`config.mk`:
```
export PLATFORM = ihp-sg13g2
export DESIGN_NAME = fpu_op_scheduler_flat
export DESIGN_NICKNAME = d
export VERILOG_FILES = /design/src/rtl/fpu_op_scheduler_pkg.sv /design/src/rtl/fpu_op_scheduler_if.sv /design/src/rtl/fpu_op_scheduler_tag_fifo.sv /design/src/rtl/fpu_op_scheduler.sv /design/src/flat_wrapper.sv
export SDC_FILE = /design/constraint.sdc
export NUM_CORES = 1
export LEC_CHECK = 0
export BUFFER_PORTS_ARGS = -buffer_cell sg13g2_buf_1
export CAP_MARGIN = 20
export CORE_UTILIZATION = 34
export CTS_BUF_LIST = sg13g2_buf_8
export CTS_CLUSTER_DIAMETER = 50
export DETAILED_ROUTE_END_ITERATION = 7
export GPL_TIMING_DRIVEN = 0
export PLACE_DENSITY_LB_ADDON = 0.05
export SLEW_MARGIN = 30
export SYNTH_ARGS = -nofsm -noshare
export SYNTH_HDL_FRONTEND = slang
export SYNTH_SLANG_ARGS = --single-unit
```
`constraint.sdc`:
```
create_clock -name clk -period 1.5 [get_ports clk]
set_input_delay 0.3 -clock clk [delete_from_list [all_inputs] [get_ports clk]]
set_output_delay 0.3 -clock clk [all_outputs]
set_load 0.03 [all_outputs]
```
`src/rtl/fpu_op_scheduler_pkg.sv`:
```
// Opcodes, unit classes and return constants shared by the FPU operation scheduler.
package fpu_op_scheduler_pkg;

  typedef enum logic [2:0] {
    UNIT_SGN     = 3'd0,
    UNIT_CMP     = 3'd1,
    UNIT_ADD     = 3'd2,
    UNIT_MUL     = 3'd3,
    UNIT_ILLEGAL = 3'd4
  } fpu_unit_t;

  localparam logic [4:0] FPU_OP_ADD   = 5'd0;
  localparam logic [4:0] FPU_OP_SUB   = 5'd1;
  localparam logic [4:0] FPU_OP_MUL   = 5'd2;
  localparam logic [4:0] FPU_OP_DIV   = 5'd3;
  localparam logic [4:0] FPU_OP_SQRT  = 5'd4;
  localparam logic [4:0] FPU_OP_SGNJ  = 5'd5;
  localparam logic [4:0] FPU_OP_SGNJN = 5'd6;
  localparam logic [4:0] FPU_OP_SGNJX = 5'd7;
  localparam logic [4:0] FPU_OP_MIN   = 5'd8;
  localparam logic [4:0] FPU_OP_MAX   = 5'd9;
  localparam logic [4:0] FPU_OP_FEQ   = 5'd10;
  localparam logic [4:0] FPU_OP_FLT   = 5'd11;
  localparam logic [4:0] FPU_OP_FLE   = 5'd12;

  localparam logic [31:0] FPU_CANON_NAN = 32'h7FC00000;
  localparam logic [4:0]  FPU_FLAG_NV   = 5'b10000;

  // Codes 13..31 are unassigned and answer with a canonical NaN.
  function automatic fpu_unit_t fpu_unit_of(input logic [4:0] op);
    fpu_unit_t u;
    case (op)
      FPU_OP_ADD, FPU_OP_SUB:                       u = UNIT_ADD;
      FPU_OP_MUL, FPU_OP_DIV, FPU_OP_SQRT:          u = UNIT_MUL;
      FPU_OP_SGNJ, FPU_OP_SGNJN, FPU_OP_SGNJX:      u = UNIT_SGN;
      FPU_OP_MIN, FPU_OP_MAX, FPU_OP_FEQ,
      FPU_OP_FLT, FPU_OP_FLE:                       u = UNIT_CMP;
      default:                                      u = UNIT_ILLEGAL;
    endcase
    return u;
  endfunction

endpackage

```
`src/rtl/fpu_op_scheduler_if.sv`:
```
// Core-side and unit-side handshake bundle of the FPU operation scheduler.
interface fpu_op_scheduler_if #(
  parameter int N_UNITS = 4
);
  logic                   valid_in;
  logic                   ready_out;
  logic [4:0]             op;
  logic [31:0]            a;
  logic [31:0]            b;

  logic [N_UNITS-1:0]     unit_valid_out;
  logic [N_UNITS-1:0]     unit_ready_in;
  logic [4:0]             unit_op;
  logic [31:0]            unit_a;
  logic [31:0]            unit_b;

  logic [N_UNITS-1:0]     unit_valid_in;
  logic [N_UNITS-1:0]     unit_ready_out;
  logic [32*N_UNITS-1:0]  unit_result;
  logic [5*N_UNITS-1:0]   unit_fflags;

  logic                   valid_out;
  logic                   ready_in;
  logic [31:0]            float_out;
  logic [4:0]             fflags_out;
  logic                   busy;

  modport master (
    output valid_in, op, a, b, unit_ready_in, unit_valid_in, unit_result,
           unit_fflags, ready_in,
    input  ready_out, unit_valid_out, unit_op, unit_a, unit_b,
           unit_ready_out, valid_out, float_out, fflags_out, busy
  );

  modport slave (
    input  valid_in, op, a, b, unit_ready_in, unit_valid_in, unit_result,
           unit_fflags, ready_in,
    output ready_out, unit_valid_out, unit_op, unit_a, unit_b,
           unit_ready_out, valid_out, float_out, fflags_out, busy
  );
endinterface

```
`src/rtl/fpu_op_scheduler_tag_fifo.sv`:
```
// In-order FIFO of issued unit tags; flush and reset clear pointers and count only.
module fpu_op_scheduler_tag_fifo
  import fpu_op_scheduler_pkg::*;
#(
  parameter int DEPTH = 4
) (
  input  logic                         clk,
  input  logic                         reset_n,
  input  logic                         flush_i,
  input  logic                         push_i,
  input  fpu_unit_t                    tag_i,
  input  logic                         pop_i,
  output fpu_unit_t                    head_o,
  output logic [$clog2(DEPTH+1)-1:0]   count_o,
  output logic                         full_o,
  output logic                         empty_o
);

  localparam int AW = $clog2(DEPTH);
  localparam int CW = $clog2(DEPTH + 1);
  localparam logic [CW-1:0] DEPTH_C = CW'(DEPTH);

  fpu_unit_t      mem_q [DEPTH];
  logic [AW-1:0]  wr_ptr_q, wr_ptr_d;
  logic [AW-1:0]  rd_ptr_q, rd_ptr_d;
  logic [CW-1:0]  count_q, count_d;
  logic           push_ok;
  logic           pop_ok;

  assign full_o  = (count_q == DEPTH_C);
  assign empty_o = (count_q == '0);
  assign push_ok = push_i && !full_o;
  assign pop_ok  = pop_i && !empty_o;
  assign head_o  = mem_q[rd_ptr_q];
  assign count_o = count_q;

  always_comb begin
    wr_ptr_d = wr_ptr_q;
    rd_ptr_d = rd_ptr_q;
    count_d  = count_q;
    if (flush_i) begin
      wr_ptr_d = '0;
      rd_ptr_d = '0;
      count_d  = '0;
    end else begin
      if (push_ok) wr_ptr_d = wr_ptr_q + AW'(1);
      if (pop_ok)  rd_ptr_d = rd_ptr_q + AW'(1);
      case ({push_ok, pop_ok})
        2'b10:   count_d = count_q + CW'(1);
        2'b01:   count_d = count_q - CW'(1);
        default: count_d = count_q;
      endcase
    end
  end

  always_ff @(posedge clk or negedge reset_n) begin
    if (!reset_n) begin
      wr_ptr_q <= '0;
      rd_ptr_q <= '0;
      count_q  <= '0;
    end else begin
      wr_ptr_q <= wr_ptr_d;
      rd_ptr_q <= rd_ptr_d;
      count_q  <= count_d;
    end
  end

  // Storage needs no reset: an entry is only read after it has been written.
  always_ff @(posedge clk) begin
    if (push_ok && !flush_i) mem_q[wr_ptr_q] <= tag_i;
  end

endmodule

```
`src/rtl/fpu_op_scheduler.sv`:
```
// Issues core FPU ops to the decoded unit and returns unit results to the core in program order.
module fpu_op_scheduler
  import fpu_op_scheduler_pkg::*;
#(
  parameter int N_UNITS = 4,
  parameter int DEPTH   = 4
) (
  input  logic              clk,
  input  logic              reset_n,
  input  logic              flush,
  fpu_op_scheduler_if.slave bus
);

  localparam int CW = $clog2(DEPTH + 1);

  fpu_unit_t           sel;
  logic                sel_legal;
  fpu_unit_t           push_tag;
  fpu_unit_t           head;
  logic [CW-1:0]       count;
  logic                full;
  logic                empty;
  logic                push;
  logic                pop;

  logic [N_UNITS-1:0]  unit_vld;
  logic                issue_rdy;
  logic [N_UNITS-1:0]  unit_rdy;
  logic                head_vld;
  logic [31:0]         head_res;
  logic [4:0]          head_flg;
  logic                head_illegal;
  logic                ret_vld;

  assign sel       = fpu_unit_of(bus.op);
  assign sel_legal = (sel != UNIT_ILLEGAL) && (int'(sel) < N_UNITS);
  assign push_tag  = sel_legal ? sel : UNIT_ILLEGAL;

  assign bus.unit_op = bus.op;
  assign bus.unit_a  = bus.a;
  assign bus.unit_b  = bus.b;

  // Illegal ops need no unit, so they are accepted whenever a tag slot is free.
  always_comb begin
    unit_vld  = '0;
    issue_rdy = !full;
    for (int i = 0; i < N_UNITS; i++) begin
      if (sel_legal && int'(sel) == i) begin
        unit_vld[i] = bus.valid_in && !full;
        issue_rdy   = bus.unit_ready_in[i] && !full;
      end
    end
  end

  assign bus.unit_valid_out = unit_vld;
  assign bus.ready_out      = issue_rdy;
  assign push               = bus.valid_in && issue_rdy;

  always_comb begin
    head_vld = 1'b0;
    head_res = '0;
    head_flg = '0;
    unit_rdy = '0;
    for (int i = 0; i < N_UNITS; i++) begin
      if (int'(head) == i) begin
        head_vld    = bus.unit_valid_in[i];
        head_res    = bus.unit_result[32*i +: 32];
        head_flg    = bus.unit_fflags[5*i +: 5];
        unit_rdy[i] = bus.ready_in && !empty;
      end
    end
  end

  assign head_illegal = (head == UNIT_ILLEGAL);
  assign ret_vld      = !empty && (head_illegal || head_vld);
  assign pop          = ret_vld && bus.ready_in;

  assign bus.unit_ready_out = unit_rdy;
  assign bus.valid_out      = ret_vld;
  assign bus.float_out      = !ret_vld ? 32'h0 : (head_illegal ? FPU_CANON_NAN : head_res);
  assign bus.fflags_out     = !ret_vld ? 5'h0  : (head_illegal ? FPU_FLAG_NV   : head_flg);
  assign bus.busy           = (count != '0);

  fpu_op_scheduler_tag_fifo #(
    .DEPTH (DEPTH)
  ) u_tag_fifo (
    .clk     (clk),
    .reset_n (reset_n),
    .flush_i (flush),
    .push_i  (push),
    .tag_i   (push_tag),
    .pop_i   (pop),
    .head_o  (head),
    .count_o (count),
    .full_o  (full),
    .empty_o (empty)
  );

endmodule

```
`src/flat_wrapper.sv`:
```
// flat-port wrapper written by rule: the top's interface ports become plain ports
module fpu_op_scheduler_flat import fpu_op_scheduler_pkg::*;
#(
  parameter int N_UNITS = 4,
  parameter int DEPTH   = 4
)
  (clk, reset_n, flush, bus_valid_in, bus_op, bus_a, bus_b, bus_unit_ready_in, bus_unit_valid_in, bus_unit_result, bus_unit_fflags, bus_ready_in, bus_ready_out, bus_unit_valid_out, bus_unit_op, bus_unit_a, bus_unit_b, bus_unit_ready_out, bus_valid_out, bus_float_out, bus_fflags_out, bus_busy);
  fpu_op_scheduler_if #(.N_UNITS(N_UNITS)) bus_i ();
  input  logic clk;
  input  logic reset_n;
  input  logic flush;
  input wire logic [$bits(bus_i.valid_in)-1:0] bus_valid_in;
  input wire logic [$bits(bus_i.op)-1:0] bus_op;
  input wire logic [$bits(bus_i.a)-1:0] bus_a;
  input wire logic [$bits(bus_i.b)-1:0] bus_b;
  input wire logic [$bits(bus_i.unit_ready_in)-1:0] bus_unit_ready_in;
  input wire logic [$bits(bus_i.unit_valid_in)-1:0] bus_unit_valid_in;
  input wire logic [$bits(bus_i.unit_result)-1:0] bus_unit_result;
  input wire logic [$bits(bus_i.unit_fflags)-1:0] bus_unit_fflags;
  input wire logic [$bits(bus_i.ready_in)-1:0] bus_ready_in;
  output wire logic [$bits(bus_i.ready_out)-1:0] bus_ready_out;
  output wire logic [$bits(bus_i.unit_valid_out)-1:0] bus_unit_valid_out;
  output wire logic [$bits(bus_i.unit_op)-1:0] bus_unit_op;
  output wire logic [$bits(bus_i.unit_a)-1:0] bus_unit_a;
  output wire logic [$bits(bus_i.unit_b)-1:0] bus_unit_b;
  output wire logic [$bits(bus_i.unit_ready_out)-1:0] bus_unit_ready_out;
  output wire logic [$bits(bus_i.valid_out)-1:0] bus_valid_out;
  output wire logic [$bits(bus_i.float_out)-1:0] bus_float_out;
  output wire logic [$bits(bus_i.fflags_out)-1:0] bus_fflags_out;
  output wire logic [$bits(bus_i.busy)-1:0] bus_busy;
  assign bus_i.valid_in = bus_valid_in;
  assign bus_i.op = bus_op;
  assign bus_i.a = bus_a;
  assign bus_i.b = bus_b;
  assign bus_i.unit_ready_in = bus_unit_ready_in;
  assign bus_i.unit_valid_in = bus_unit_valid_in;
  assign bus_i.unit_result = bus_unit_result;
  assign bus_i.unit_fflags = bus_unit_fflags;
  assign bus_i.ready_in = bus_ready_in;
  assign bus_ready_out = bus_i.ready_out;
  assign bus_unit_valid_out = bus_i.unit_valid_out;
  assign bus_unit_op = bus_i.unit_op;
  assign bus_unit_a = bus_i.unit_a;
  assign bus_unit_b = bus_i.unit_b;
  assign bus_unit_ready_out = bus_i.unit_ready_out;
  assign bus_valid_out = bus_i.valid_out;
  assign bus_float_out = bus_i.float_out;
  assign bus_fflags_out = bus_i.fflags_out;
  assign bus_busy = bus_i.busy;
  fpu_op_scheduler #(.N_UNITS(N_UNITS), .DEPTH(DEPTH)) u_core (.clk(clk), .reset_n(reset_n), .flush(flush), .bus(bus_i));
endmodule
```
Yosys cells after proc, flatten, opt, wreduce, memory -nomap -nowiden --
Memories as Yosys holds them, arrays and structs flattened. Cells that the tools add are included.
Word-level totals: bits in registers 7, bits in latches 0, memory bits (writable) 12, bits in read-only memories 48, input bits 230, output and inout port bits 117, word-level logic and storage cells 87, memories kept 2
Memory list:
- (no name shown) | depth 16, bits a word 3, read ports 1, clocked after memory_dff 0, wr ports 0, line fpu_op_scheduler_pkg.sv:32 | case (op)
- u_core.u_tag_fifo.mem_q | depth 4, bits a word 3, read ports 1, clocked after memory_dff 0, wr ports 1, line fpu_op_scheduler_tag_fifo.sv:23 | fpu_unit_t mem_q [DEPTH];
Operators by class: $add $sub $neg 4, multiply operators 0, div/mod/pow operators 0, magnitude comparators 1, eq/ne operators 11, shift operators 0, muxes and demuxes 38, bitwise operators 0, reduce and logical (&&, ||, !) cells 28
Operators by type and width (number):
- $mux 32 | 6
- $mux 5 | 6
- $eq 3x3->1 const B | 6
- $mux 1 | 18
- $logic_and 1x1->1 | 17
- $logic_not 3->1 | 3
- $mux 3 | 3
- $mux 2 | 4
- $eq 3x2->1 const B | 2
- $pmux 3 s2 | 1
- $reduce_bool 3->1 | 2
- $add 2x1->2 const B | 2
- $reduce_bool 2->1 | 2
- $add 3x1->3 const B | 1
- $logic_not 1->1 | 3
- $lt 3x3->1 const B | 1
- $ne 3x3->1 const B | 1
- $sub 3x1->3 const B | 1
- $eq 2x1->1 const B | 1
- $eq 2x2->1 const B | 1
- $logic_or 1x1->1 | 1

Logic depth before layout (Yosys ltp) --
Gate-level depths: netlist (run 1). An unclocked memory read counts as a cell.
depth after elaboration 14, gate-level depth with buffers 10, depth with buffers taken out 7

By module --
From an unflattened synthesis (run 1), not the netlist that was laid out.
Unflattened totals: cell total of the unflattened synthesis 371, area total of the unflattened synthesis 5037.9 µm²
Modules (own cells, without submodules):
- fpu_op_scheduler | instances 1, cells an instance 287, area each 3241.7 µm², seq. area each 0.0 µm²
- fpu_op_scheduler_tag_fifo | instances 1, cells an instance 84, area each 1796.3 µm², seq. area each 930.8 µm²

Worst setup path before layout (run 1) --
No wires, ideal clock.
path kind flip-flop to output port, start point register u_core.u_tag_fifo.rd_ptr_q[0], end point output bus_unit_ready_out[0], arrival 1.412 ns, required time 1.200 ns, path slack -0.212 ns, stages on the path, launching flop included 7, buffers on the path 4, path through dfrbpq_1 -> buf_8 -> mux4_1 -> buf_2 -> buf_2 -> buf_1 -> nor4_1
On the way: longest elaborated chain between the ends 3
Ends and longest elaborated chain:
- from (decl) | line fpu_op_scheduler_tag_fifo.sv:25 | logic [AW-1:0] rd_ptr_q, rd_ptr_d;
- from (signal assigned) | line fpu_op_scheduler_tag_fifo.sv:63 | rd_ptr_q <= rd_ptr_d;
- $mem_v2 4x3
- $logic_not 3->1 | line fpu_op_scheduler.sv:65 | if (int'(head) == i) begin
- $mux 1 | line fpu_op_scheduler.sv:65
- to (decl) | line flat_wrapper.sv:26 | output wire logic [$bits(bus_i.unit_ready_out)-1:0] bus_unit_ready_out;
Every way passes these cells.

Worst setup path in the final report (run 1) --
start point register u_core.u_tag_fifo.rd_ptr_q[0], end point output bus_float_out[28]
On the way: longest elaborated chain between the ends 9, elaborated cells on any way between the ends 18, classes of those cells eq/ne (4); mux (10); reduce/logical (3); memory (1)
Ends and longest elaborated chain:
- $mem_v2 4x3 (*)
- $logic_not 3->1 | line fpu_op_scheduler.sv:65
- $mux 1 (4 in series) | line fpu_op_scheduler.sv:65
- $logic_or 1x1->1 | line fpu_op_scheduler.sv:75 | assign ret_vld = !empty && (head_illegal || head_vld);
- $logic_and 1x1->1 | line fpu_op_scheduler.sv:75
- $mux 32 (*) | line fpu_op_scheduler.sv:80 | assign bus.float_out = !ret_vld ? 32'h0 : (head_illegal ? FPU_CANON_NAN : head_res);
- to (decl) | line flat_wrapper.sv:28 | output wire logic [$bits(bus_i.float_out)-1:0] bus_float_out;
Every way passes the cells marked *; elsewhere a longest branch is shown, timed or not.

==> impl_metrics.tcl, run 1 <==
set metrics [dict create \
    syn_area_per_cell_um2 12.16 \
    die_h_um 153.3 \
    p_sw_share_pct 39.09 \
    core_um2 13340 \
    hold_viol 0 \
    first_iter_violations 170 \
    synth_ff_type "dfrbpq_1" \
    cts_buffers 5 \
    metal4_length_um 785 \
    finalWirelength_um 21560 \
    p_clk_share_pct 5.4 \
    htreeDepth 2 \
    maxCapViolCount 0 \
    synth.ff_latch_count 19 \
    antenna_cells 0 \
    netSwitchingPower_mw 2.734 \
    cp_common_cell "buf_8" \
    grt_pass1_vias 4053 \
    synth_cells 391 \
    dr.pass1.iters 4 \
    wl_per_cell_um 28.30 \
    start_util_pct 35.66 \
    cp_slowest_stage_delay_ps 240 \
    status "finished, violations left" \
    synth_warnings 1 \
    period_share_pct 129.2 \
    post-place-cells 708 \
    grtUsageTotal_pct 11.70 \
    nNetsFinal 993 \
    tapCellCount 0 \
    hold_path.class "reg -> reg" \
    routabilityCongestion 0.6296 \
    drive_gt1_share_pct 24.15 \
    violations "setup timing" \
    synth_common_cells "buf_1 (81), mux2_1 (50), nor2_1 (49)" \
    grt-ovfl-total 0 \
    fillers 653 \
    drc 0 \
    vias 3914 \
    hpwl_um 18220 \
    syn-cell-area_um2 4756 \
    finalWorstSetupSlack_ps -437.8 \
    ys_types 31 \
    fmax_mhz 516.0 \
    grt_max_degree 9 \
    p_per_area_nw_per_um2 753.8 \
    critPathKind "reg -> out" \
    metal2_length_um 12090 \
    path_max_fanout 8 \
    slew_headroom_pct 90.85 \
    cpLargestDelayFamily "buffers and inverters" \
    viasPerCell 5.136 \
    cp_num_buf_inv 8 \
    top_layer "Metal4" \
    rows 30 \
    power_leakage_nw 346.0 \
    cp.arrival_ps 1640 \
    path_cells "buf_8, mux4_1, buf_8, buf_16, mux2_1, nand2_2, nand2_2, nand2_2, buf_8, buf_16, buf_16, buf_2, nor2_2, buf_8" \
    clkSinkCount 19 \
    cts_tree "done" \
    vdd_drop_max_mv 18.02 \
    area_delta_synth_final_pct 95.12 \
    worst_slew_pin_slew_ps 229.4 \
    synth_top_area_share_pct 19.58 \
    crit_required_ps 1200 \
    setup_viol 47 \
    drv_fanout 0 \
    die_w_um 153.3 \
    metal3WireLength_um 8693 \
    finClkSkew_ps 1.989 \
    finalCriticalPeriod_ps 1938 \
    cp-end-kind "output pin" \
    clock_latency_ps 140 \
    slowest_stage "mux4_1" \
    antenna_found_initial 0 \
    rsz0062_at_grt "true" \
    power_mw 6.994 \
    io_pins 347 \
    ant_nets 0 \
    slew_violations 0 \
    synthTopCellsByArea "dfrbpq_1 (20%), mux2_1 (19%), buf_1 (12%)" \
    seq_power_share_pct 13.8 \
    synth.largest_area_cell "dfrbpq_1" \
    p_int_mw 4.260 \
    ys_seq_area_share_pct 19.58 \
    clockBufferDepth 2 \
    portBuffers 282 \
    grt_pass1_wl_um 30970 \
    setup.worst_path.start_class "flip-flop" \
    dieArea_um2 23490 \
    clkTransAtPathRegs_ps 20 \
    yosysMostFrequentCell "buf_1" \
    stdcell_count 762 \
    cts_root_buf "buf_8" \
    p_comb_share_pct 80.8 \
]
==> state kept, by name, indices dropped and copies added (netlist names) <==
signal / cells
u_core.u_tag_fifo.count_o: 3
u_core.u_tag_fifo.mem_q: 12
u_core.u_tag_fifo.rd_ptr_q: 2
u_core.u_tag_fifo.wr_ptr_q: 2
==> through the flow <==
step	setup slack, ps	hold slack (ps)	setup TNS [ps]	util (%)	cell area [um2]
2_1_floorplan	-31.24	298.6	-444.6	-	5206
3_3_place_gp	-305.6	308.6	-12030	54.38	7252
3_5_place_dp	-1049	311.6	-37660	55.69	7426
4_1_cts	-426.4	318.3	-16980	68.29	9106
5_1_grt	-520.3	328.5	-21500	69.58	9279
6_report	-437.8	314.5	-17670	69.58	9279
==> routing by layer <==
| layer | up-vias | track usage (%) |
|---|---|---|
| Metal1 | 2053 | - |
| Metal3 | 118 | 16.75 |
| Metal2 | 1743 | 31.43 |
| Metal5 | - | 0 |
| Metal4 | 0 | 0.4659 |
==> cell families after synthesis <==
group	after synthesis	synth area share, %
AO/OA/AOI/OAI	89	18.93
AND/OR/NAND/NOR	122	21.30
flip-flops	19	19.58
other	1	0.1527
XOR/XNOR	6	1.832
multiplexers	53	21.49
buffers and inverters	101	16.72
==> cells in the final DEF (no fill, tap or decap), types with 3 or more instances in the layout <==
cell type / synthesis / routed
buf_1: 81 / 347
buf_8: 3 / 61
mux2_1: 50 / 50
a22oi_1: 44 / 44
nor2_2: 2 / 27
buf_2: 12 / 25
nor2_1: 49 / 24
nand2_1: 32 / 20
a21oi_2: 1 / 18
dfrbpq_1: 19 / 18
o21ai_1: 15 / 15
nand2_2: 1 / 13
buf_16: 0 / 12
tiehi: 1 / 12
buf_4: 0 / 10
a21oi_1: 27 / 10
nor4_2: 0 / 8
nor2b_1: 7 / 6
and2_1: 6 / 6
xnor2_1: 5 / 5
mux4_1: 3 / 3
nor2b_2: 2 / 3
inv_2: 0 / 3
nor3_2: 2 / 3
nor3_1: 4 / 3
inv_1: 5 / 3
==> final timing paths <==
kind	start	endpoint	slack (ps)	depth (start not counted)
max in group asynchronous	reset_n	u_core.u_tag_fifo.rd_ptr_q[1]	990	1
min in group asynchronous	reset_n	u_core.u_tag_fifo.wr_ptr_q[1]	490	1
max reg2reg	u_core.u_tag_fifo.rd_ptr_q[0]	u_core.u_tag_fifo.count_o[2]	-390	15
max	u_core.u_tag_fifo.rd_ptr_q[0]	bus_float_out[28]	-440	14
min	u_core.u_tag_fifo.mem_q[3][2]	u_core.u_tag_fifo.mem_q[3][2]	310	1
min reg2reg	u_core.u_tag_fifo.mem_q[3][2]	u_core.u_tag_fifo.mem_q[3][2]	310	1
==> area by class of cell <==
cell class	instances	area (um2)	share of cell area (%)
sequential	19	932.6	10.05
clock inverter	1	5.443	0.05866
inverter	5	32.66	0.3520
buffer	95	987.0	10.64
clock buffer	5	117.9	1.271
multi-input combinational	270	3348	36.08
timing repair buffer	355	3769	40.61
tie	12	87.09	0.9386
==> timing repair <==
action	in CTS	in global routing
endpoints found under the setup margin	60	60
setup buffers	88	7
gates resized for setup	203	29
cloned	0	0
pin swaps	21	15
hold buffers	0	0
==> power by group through the flow <==
stage | sequential [mW] | clock [mW] | combinational, mW
CTS | 0.965 | 0.383 | 5.47
detailed placement | 0.970 | 0 | 3.71
floorplan | 0.946 | 0 | 2.77
finish | 0.965 | 0.376 | 5.65
global placement | 0.964 | 0 | 3.52
global route | 0.979 | 0.400 | 5.98
==> worst register-to-register path, delay by kind of cell (launching register included) <==
family	cells	stage delay [ps]
simple gates	2	220
compound gates	3	320
buf+inv	8	630
mux	2	420
flops	1	180
(Power assumes the default switching activity.)
==> run 2: changes to the inputs <==
==> constraint.sdc (replaced) <==
create_clock -name clk -period 1.5 [get_ports clk]
set_input_delay 0.075 -clock clk [delete_from_list [all_inputs] [get_ports clk]]
set_output_delay 0.075 -clock clk [all_outputs]
set_load 0.03 [all_outputs]
==> run 2 against run 1 <==
Against the previous run:
- highest routed layer unchanged
- largest power group unchanged
- clock power up 2%
- non-clock buffer count down 6
- via count up 3.3%
- sequential power about the same
- clock skew up 0.55 ps
- global-route usage down 0.19 points
- critical path type unchanged
- the flow still finishes with violations (setup timing)
- maximum frequency up 14%
- combinational power down 2%
- design area down 3.2%
==> impl_metrics.tcl, run 2 (synthesis gave the netlist of run 1 again) <==
set metrics [dict create \
    htreeDepth 2 \
    tapCellCount 0 \
    slew_violations 0 \
    die_w_um 153.3 \
    setup.worst_path.start_class "flip-flop" \
    ant_nets 0 \
    critPathKind "reg -> out" \
    stdcell_count 756 \
    clock_latency_ps 140 \
    finalWirelength_um 21860 \
    cp-end-kind "output pin" \
    rsz0062_at_grt "true" \
    portBuffers 282 \
    r2r-start "u_core.u_tag_fifo.rd_ptr_q[0]" \
    nNetsFinal 987 \
    vias 4044 \
    drv_fanout 0 \
    dr.pass1.iters 5 \
    first_iter_violations 185 \
    wl_per_cell_um 28.92 \
    largest_reg_flops 12 \
    cts_root_buf "buf_8" \
    setup_viol 45 \
    violations "setup timing" \
    period_share_pct 113.3 \
    finClkSkew_ps 2.539 \
    area_delta_synth_final_pct 88.86 \
    drive_gt1_share_pct 20.37 \
    grt_pass1_vias 3927 \
    worst_slew_pin_slew_ps 291.6 \
    antenna_found_initial 0 \
    status "finished, violations left" \
    final_common_cell "buf_1" \
    hold_viol 0 \
    finalWorstSetupSlack_ps -199.7 \
    start_util_pct 35.66 \
    core_um2 13340 \
    place_ws_ps -590.4 \
    antenna_cells 0 \
    crit_required_ps 1420 \
    drc 0 \
    path_max_fanout 7 \
    hold_path.class "in -> async" \
    vdd_drop_max_mv 28.79 \
    final_cell_mix "buf_1 (342), mux2_1 (50), buf_8 (48), a22oi_1 (44), buf_2 (37)" \
    maxCapViolCount 0 \
    cp.arrival_ps 1620 \
    post-place-cells 708 \
    dieArea_um2 23490 \
    die_h_um 153.3 \
    viasPerCell 5.349 \
    hpwl_um 18110 \
    rows 30 \
    clkSinkCount 19 \
    finalCriticalPeriod_ps 1700 \
    cts_buffers 5 \
    holdBufCountCts 0 \
    hold_slack_ps 264.1 \
    regMostFlops "u_core.u_tag_fifo.mem_q" \
    grtUsageTotal_pct 11.51 \
    p_per_area_nw_per_um2 767.6 \
    crit_start "u_core.u_tag_fifo.rd_ptr_q[0]" \
    clkTransAtPathRegs_ps 30 \
    io_pins 347 \
    cts_tree "done" \
    fmax_mhz 588.3 \
    grt-ovfl-total 0 \
    grt_max_degree 9 \
    grt_pass1_wl_um 30380 \
    slew_headroom_pct 88.37 \
    power_leakage_nw 359.0 \
    routabilityCongestion 0.6411 \
    clockBufferDepth 2 \
]
-- run 2: cell types whose count changed in the layout (fill, tap and decap cells not counted), sizes merged --
cell,before,now
buf,455,449
-- run 2: path summary, 6_finish.rpt --
path                                                       to  slack (ps)  cells past startpoint
worst min-delay path             u_core.u_tag_fifo.count_o[0]         260                      1
max in group asynchronous       u_core.u_tag_fifo.rd_ptr_q[1]        1210                      1
worst max-delay path                         bus_float_out[5]        -200                     13
worst max register to register   u_core.u_tag_fifo.count_o[1]        -150                     12
worst min register to register  u_core.u_tag_fifo.mem_q[3][1]         310                      1
min in group clk                u_core.u_tag_fifo.mem_q[0][0]         290                      3
-- run 2: repair_timing --
item                       in CTS  in global routing
gates cloned                    0                  0
pin swaps                      28                 11
setup endpoints to repair      53                 55
gates resized for setup       204                 32
setup buffers                  47                 12
-- run 2: final cells by class --
type,count,area [um2]
multi-input cells,270,3222
plain buffers,94,963.4
clock inverters,1,5.443
inverters,5,32.66
repair buffers,350,3620
tie cells,12,87.09
flip-flops and latches,19,932.6
clock buffers,5,117.9
fillers,681,4355
-- run 2: metrics by stage --
step           instance area, um2  utilization (%)  setup TNS, ps  total power, mW
3_3_place_gp                 6882            51.61          -3946            3.979
4_1_cts                      8716            65.36          -6363            6.480
6_report                     8981            67.35          -6717            6.894
3_5_place_dp                 7056            52.91         -21110            4.151
5_1_grt                      8981            67.35         -10200            7.232
2_1_floorplan                4835                -              0            3.200
-- run 2: worst max-delay path: stages (launching register included) --
cell and delay, ps:
dfrbpq_2 180, buf_8 80, mux4_1 230, buf_8 90
buf_16 70, mux2_1 140, nand2_2 70, nand2_2 40
nand2_2 80, buf_8 100, buf_16 70, buf_1 100
a21oi_1 90, buf_2 140
-- run 2: power by group --
group	total (mW)	switching, mW	internal [mW]
clock network	0.383	0.136	0.247
logic	5.55	2.48	3.06
registers	0.964	0.0656	0.898
total	6.89	2.68	4.21
-- run 2: per-layer routing --
metal	vias up	wire length (um)	global-route usage, %
Metal1	2044	-	-
Metal5	-	0	0
Metal4	0	775	0
Metal2	1871	12020	30.81
Metal3	129	9072	16.91
==> run 3: changes to the inputs <==
--- a/config.mk
+++ b/config.mk
@@ -5,9 +5,11 @@
 export SDC_FILE = /design/constraint.sdc
 export NUM_CORES = 1
 export LEC_CHECK = 0
+export ABC_AREA = 1
 export BUFFER_PORTS_ARGS = -buffer_cell sg13g2_buf_1
 export CAP_MARGIN = 20
-export CORE_UTILIZATION = 34
+export CORE_MARGIN = 25
+export CORE_UTILIZATION = 32
 export CTS_BUF_LIST = sg13g2_buf_8
 export CTS_CLUSTER_DIAMETER = 50
 export DETAILED_ROUTE_END_ITERATION = 7
==> run 3 against run 2 <==
Against the previous run:
- the run still ends with setup timing unresolved
- power shrank 4.1%
- register-to-register slack gained 70 ps
- non-clock buffer count shrank 19
- sequential share of layout area grew 0.98 points
- sequential cell count is the same
- critical endpoint is now bus_float_out[27]
- cell count shrank 3.0%
==> impl_metrics.tcl, run 3 <==
set metrics [dict create \
    clkSinkCount 19 \
    synth_top_area_share_pct 22.51 \
    post-place-cells 693 \
    antenna_cells 0 \
    worst_slew_pin_slew_ps 282.9 \
    p_per_area_nw_per_um2 804.1 \
    worstHoldStart "flush" \
    rsz0062_at_grt "true" \
    die_w_um 163.7 \
    slew_headroom_pct 88.72 \
    cts_buffers 5 \
    cts_root_buf "buf_8" \
    status "finished, violations left" \
    largest_reg_flops 12 \
    netSwitchingPower_mw 2.793 \
    metal3WireLength_um 12490 \
    yosysMostFrequentCell "buf_1" \
    synth.largest_area_cell "dfrbpq_1" \
    maxCapViolCount 0 \
    r2r_cells 16 \
    core_um2 12370 \
    setup_viol 41 \
    muxShareOfSynthArea_pct 0 \
    setup.worst_path.start_class "flip-flop" \
    crit_required_ps 1420 \
    p_comb_share_pct 79.4 \
    synth_common_cells "buf_1 (81), a22oi_1 (63), a21oi_1 (47)" \
    ant_nets 0 \
    finClkSkew_ps 5.375 \
    wl_per_cell_um 36.13 \
    viasPerCell 5.769 \
    violations "setup timing" \
    metal4_length_um 1845 \
    hold_path.class "in -> reg" \
    synth_compound_area_share_pct 32.77 \
    regMostFlops "u_core.u_tag_fifo.mem_q" \
    hpwl_um 22660 \
    area_delta_synth_final_pct 98.68 \
    cp.arrival_ps 1630 \
    antenna_found_initial 0 \
    critPathKind "reg -> out" \
    rows 29 \
    holdBufCountCts 0 \
    stdcell_count 733 \
    syn_area_per_cell_um2 10.92 \
    cp-end-kind "output pin" \
    r2r-start "u_core.u_tag_fifo.rd_ptr_q[0]" \
    start_util_pct 33.46 \
    first_iter_violations 328 \
    synth_comb_area_leader "compound AO/OA/AOI/OAI gates" \
    fmax_mhz 587.1 \
    power_leakage_nw 332.3 \
    grt-ovfl-total 0 \
    io_pins 347 \
    p_sw_share_pct 42.27 \
    die_h_um 163.7 \
    grtUsageTotal_pct 12.17 \
    path_max_fanout 8 \
    routabilityCongestion 0.6909 \
    synthTopCellsByArea "dfrbpq_1 (23%), a22oi_1 (17%), buf_1 (14%)" \
    dr.pass1.iters 4 \
    synth_warnings 1 \
    slew_violations 0 \
    reg2reg_slack_ps -80 \
    syn-cell-area_um2 4137 \
    fillers 673 \
    p_int_mw 3.815 \
    drive_gt1_share_pct 21.15 \
    drc 0 \
    period_share_pct 113.5 \
    synth_cells 379 \
    metal2_length_um 12150 \
    finalWorstSetupSlack_ps -203.2 \
    path_cells "inv_4, nand2_2, nor2b_2, nor2_2, nor2_2, buf_8, nand2_2, nor2b_2, nand2_2, nand2_2, buf_8, buf_16, buf_16, buf_16, a21oi_2, buf_8" \
    hold_viol 0 \
    synth-xor-area-share_pct 0.3511 \
    clock_latency_ps 140 \
    multi_input_area_um2 2587 \
    regToRegEndpoint "u_core.u_tag_fifo.count_o[2]" \
    finalWirelength_um 26480 \
    cp_common_cell "nand2_2" \
    grt_pass1_wl_um 34580 \
    finalCriticalPeriod_ps 1703 \
    holdPathStages 2 \
    ys_types 26 \
    clkTransAtPathRegs_ps 20 \
    cp_slowest_stage_delay_ps 240 \
    drv_fanout 0 \
    yosys.area_share.simple_pct 24.36 \
    vdd_drop_max_mv 16.60 \
    nNetsFinal 964 \
    synth.ff_latch_count 19 \
    vias 4229 \
    ys_seq_area_share_pct 22.51 \
    portBuffers 282 \
    power_mw 6.609 \
    htreeDepth 2 \
    regArea_um2 934.4 \
    synth_ff_type "dfrbpq_1" \
    grt_max_degree 9 \
    slowest_stage "dfrbpq_2" \
    place_ws_ps -734.8 \
    seq_power_share_pct 14.7 \
    tapCellCount 0 \
    dieArea_um2 26800 \
    final_common_cell "buf_1" \
    clockBufferDepth 2 \
    grt_pass1_vias 4027 \
    cts_tree "done" \
    p_clk_share_pct 5.9 \
    final_cell_mix "buf_1 (344), a22oi_1 (63), buf_8 (58), nand2_1 (31), a21oi_2 (27)" \
    min_to "u_core.u_tag_fifo.rd_ptr_q[0]" \
]
==> run 3: how the worst max path moves through the flow <==
stage                                       start                 to  depth (start not counted)
floorplan           u_core.u_tag_fifo.rd_ptr_q[0]  bus_float_out[22]                         12
global placement    u_core.u_tag_fifo.rd_ptr_q[0]  bus_float_out[27]                         13
detailed placement  u_core.u_tag_fifo.rd_ptr_q[0]  bus_float_out[27]                         16
CTS                 u_core.u_tag_fifo.rd_ptr_q[0]  bus_float_out[27]                         16
global route        u_core.u_tag_fifo.rd_ptr_q[0]  bus_float_out[27]                         16
finish              u_core.u_tag_fifo.rd_ptr_q[0]  bus_float_out[27]                         16
==> run 3: what timing repair did <==
| item | CTS | global route |
|---|---|---|
| setup buffers | 20 | 21 |
| resized for setup | 190 | 50 |
| endpoints found under the setup margin | 44 | 43 |
| cloned | 0 | 0 |
| pin swaps | 12 | 20 |
==> run 3: area by class of cell <==
cell class	count	share of cell area, %
repair buffers	339	42.67
multi-input cells	248	31.48
flip-flops and latches	19	11.37
plain buffers	86	10.24
inverters	23	1.678
clock buffers	5	1.435
tie cells	12	1.060
clock inverters	1	0.06623
==> run 3: through the flow <==
stage | TNS [ps] | cell area (um2) | hold slack [ps] | utilization [%]
after global placement | -7846 | 6263 | 236.3 | 50.65
after floorplan | 0 | 4217 | 133.7 | -
after global routing | -10400 | 8219 | 98.32 | 66.47
after CTS | -5177 | 7704 | 82.02 | 62.30
after detailed placement | -21280 | 6416 | 231.6 | 51.89
final | -5831 | 8219 | 87.62 | 66.47
==> run 3: critical path: cells and delay by family, from the launching register on <==
| kind | cells | cell delay, ps |
|---|---|---|
| AO/OA/AOI/OAI | 1 | 100 |
| AND/OR/NAND/NOR | 8 | 560 |
| buffers and inverters | 7 | 600 |
| flip-flops | 1 | 240 |
==> run 3: per-layer routing <==
| layer | GRT usage, % | part of all wire (%) |
|---|---|---|
| Metal3 | 20.51 | 47 |
| Metal4 | 0.3763 | 7.0 |
| Metal2 | 28.70 | 46 |
| Metal5 | 0 | 0 |
==> run 3: logic make-up (layout without fill, tap and decap cells) <==
group                     count (synthesis)  in the layout
AOI/OAI and AO/OA                       131            131
xor gates and xnor gates                  1              1
buffers and inverters                   111            454
DFF                                      19             19
other                                     1             12
and+or+nand+nor                         116            116
==> run 3: power by group through the flow <==
stage | clock, mW | sequential (mW) | combinational (mW)
6_report | 0.389 | 0.970 | 5.25
5_1_grt | 0.419 | 0.984 | 5.53
4_1_cts | 0.399 | 0.971 | 4.51
3_5_place_dp | 0 | 0.973 | 2.93
3_3_place_gp | 0 | 0.973 | 2.73
2_1_floorplan | 0 | 0.953 | 1.91
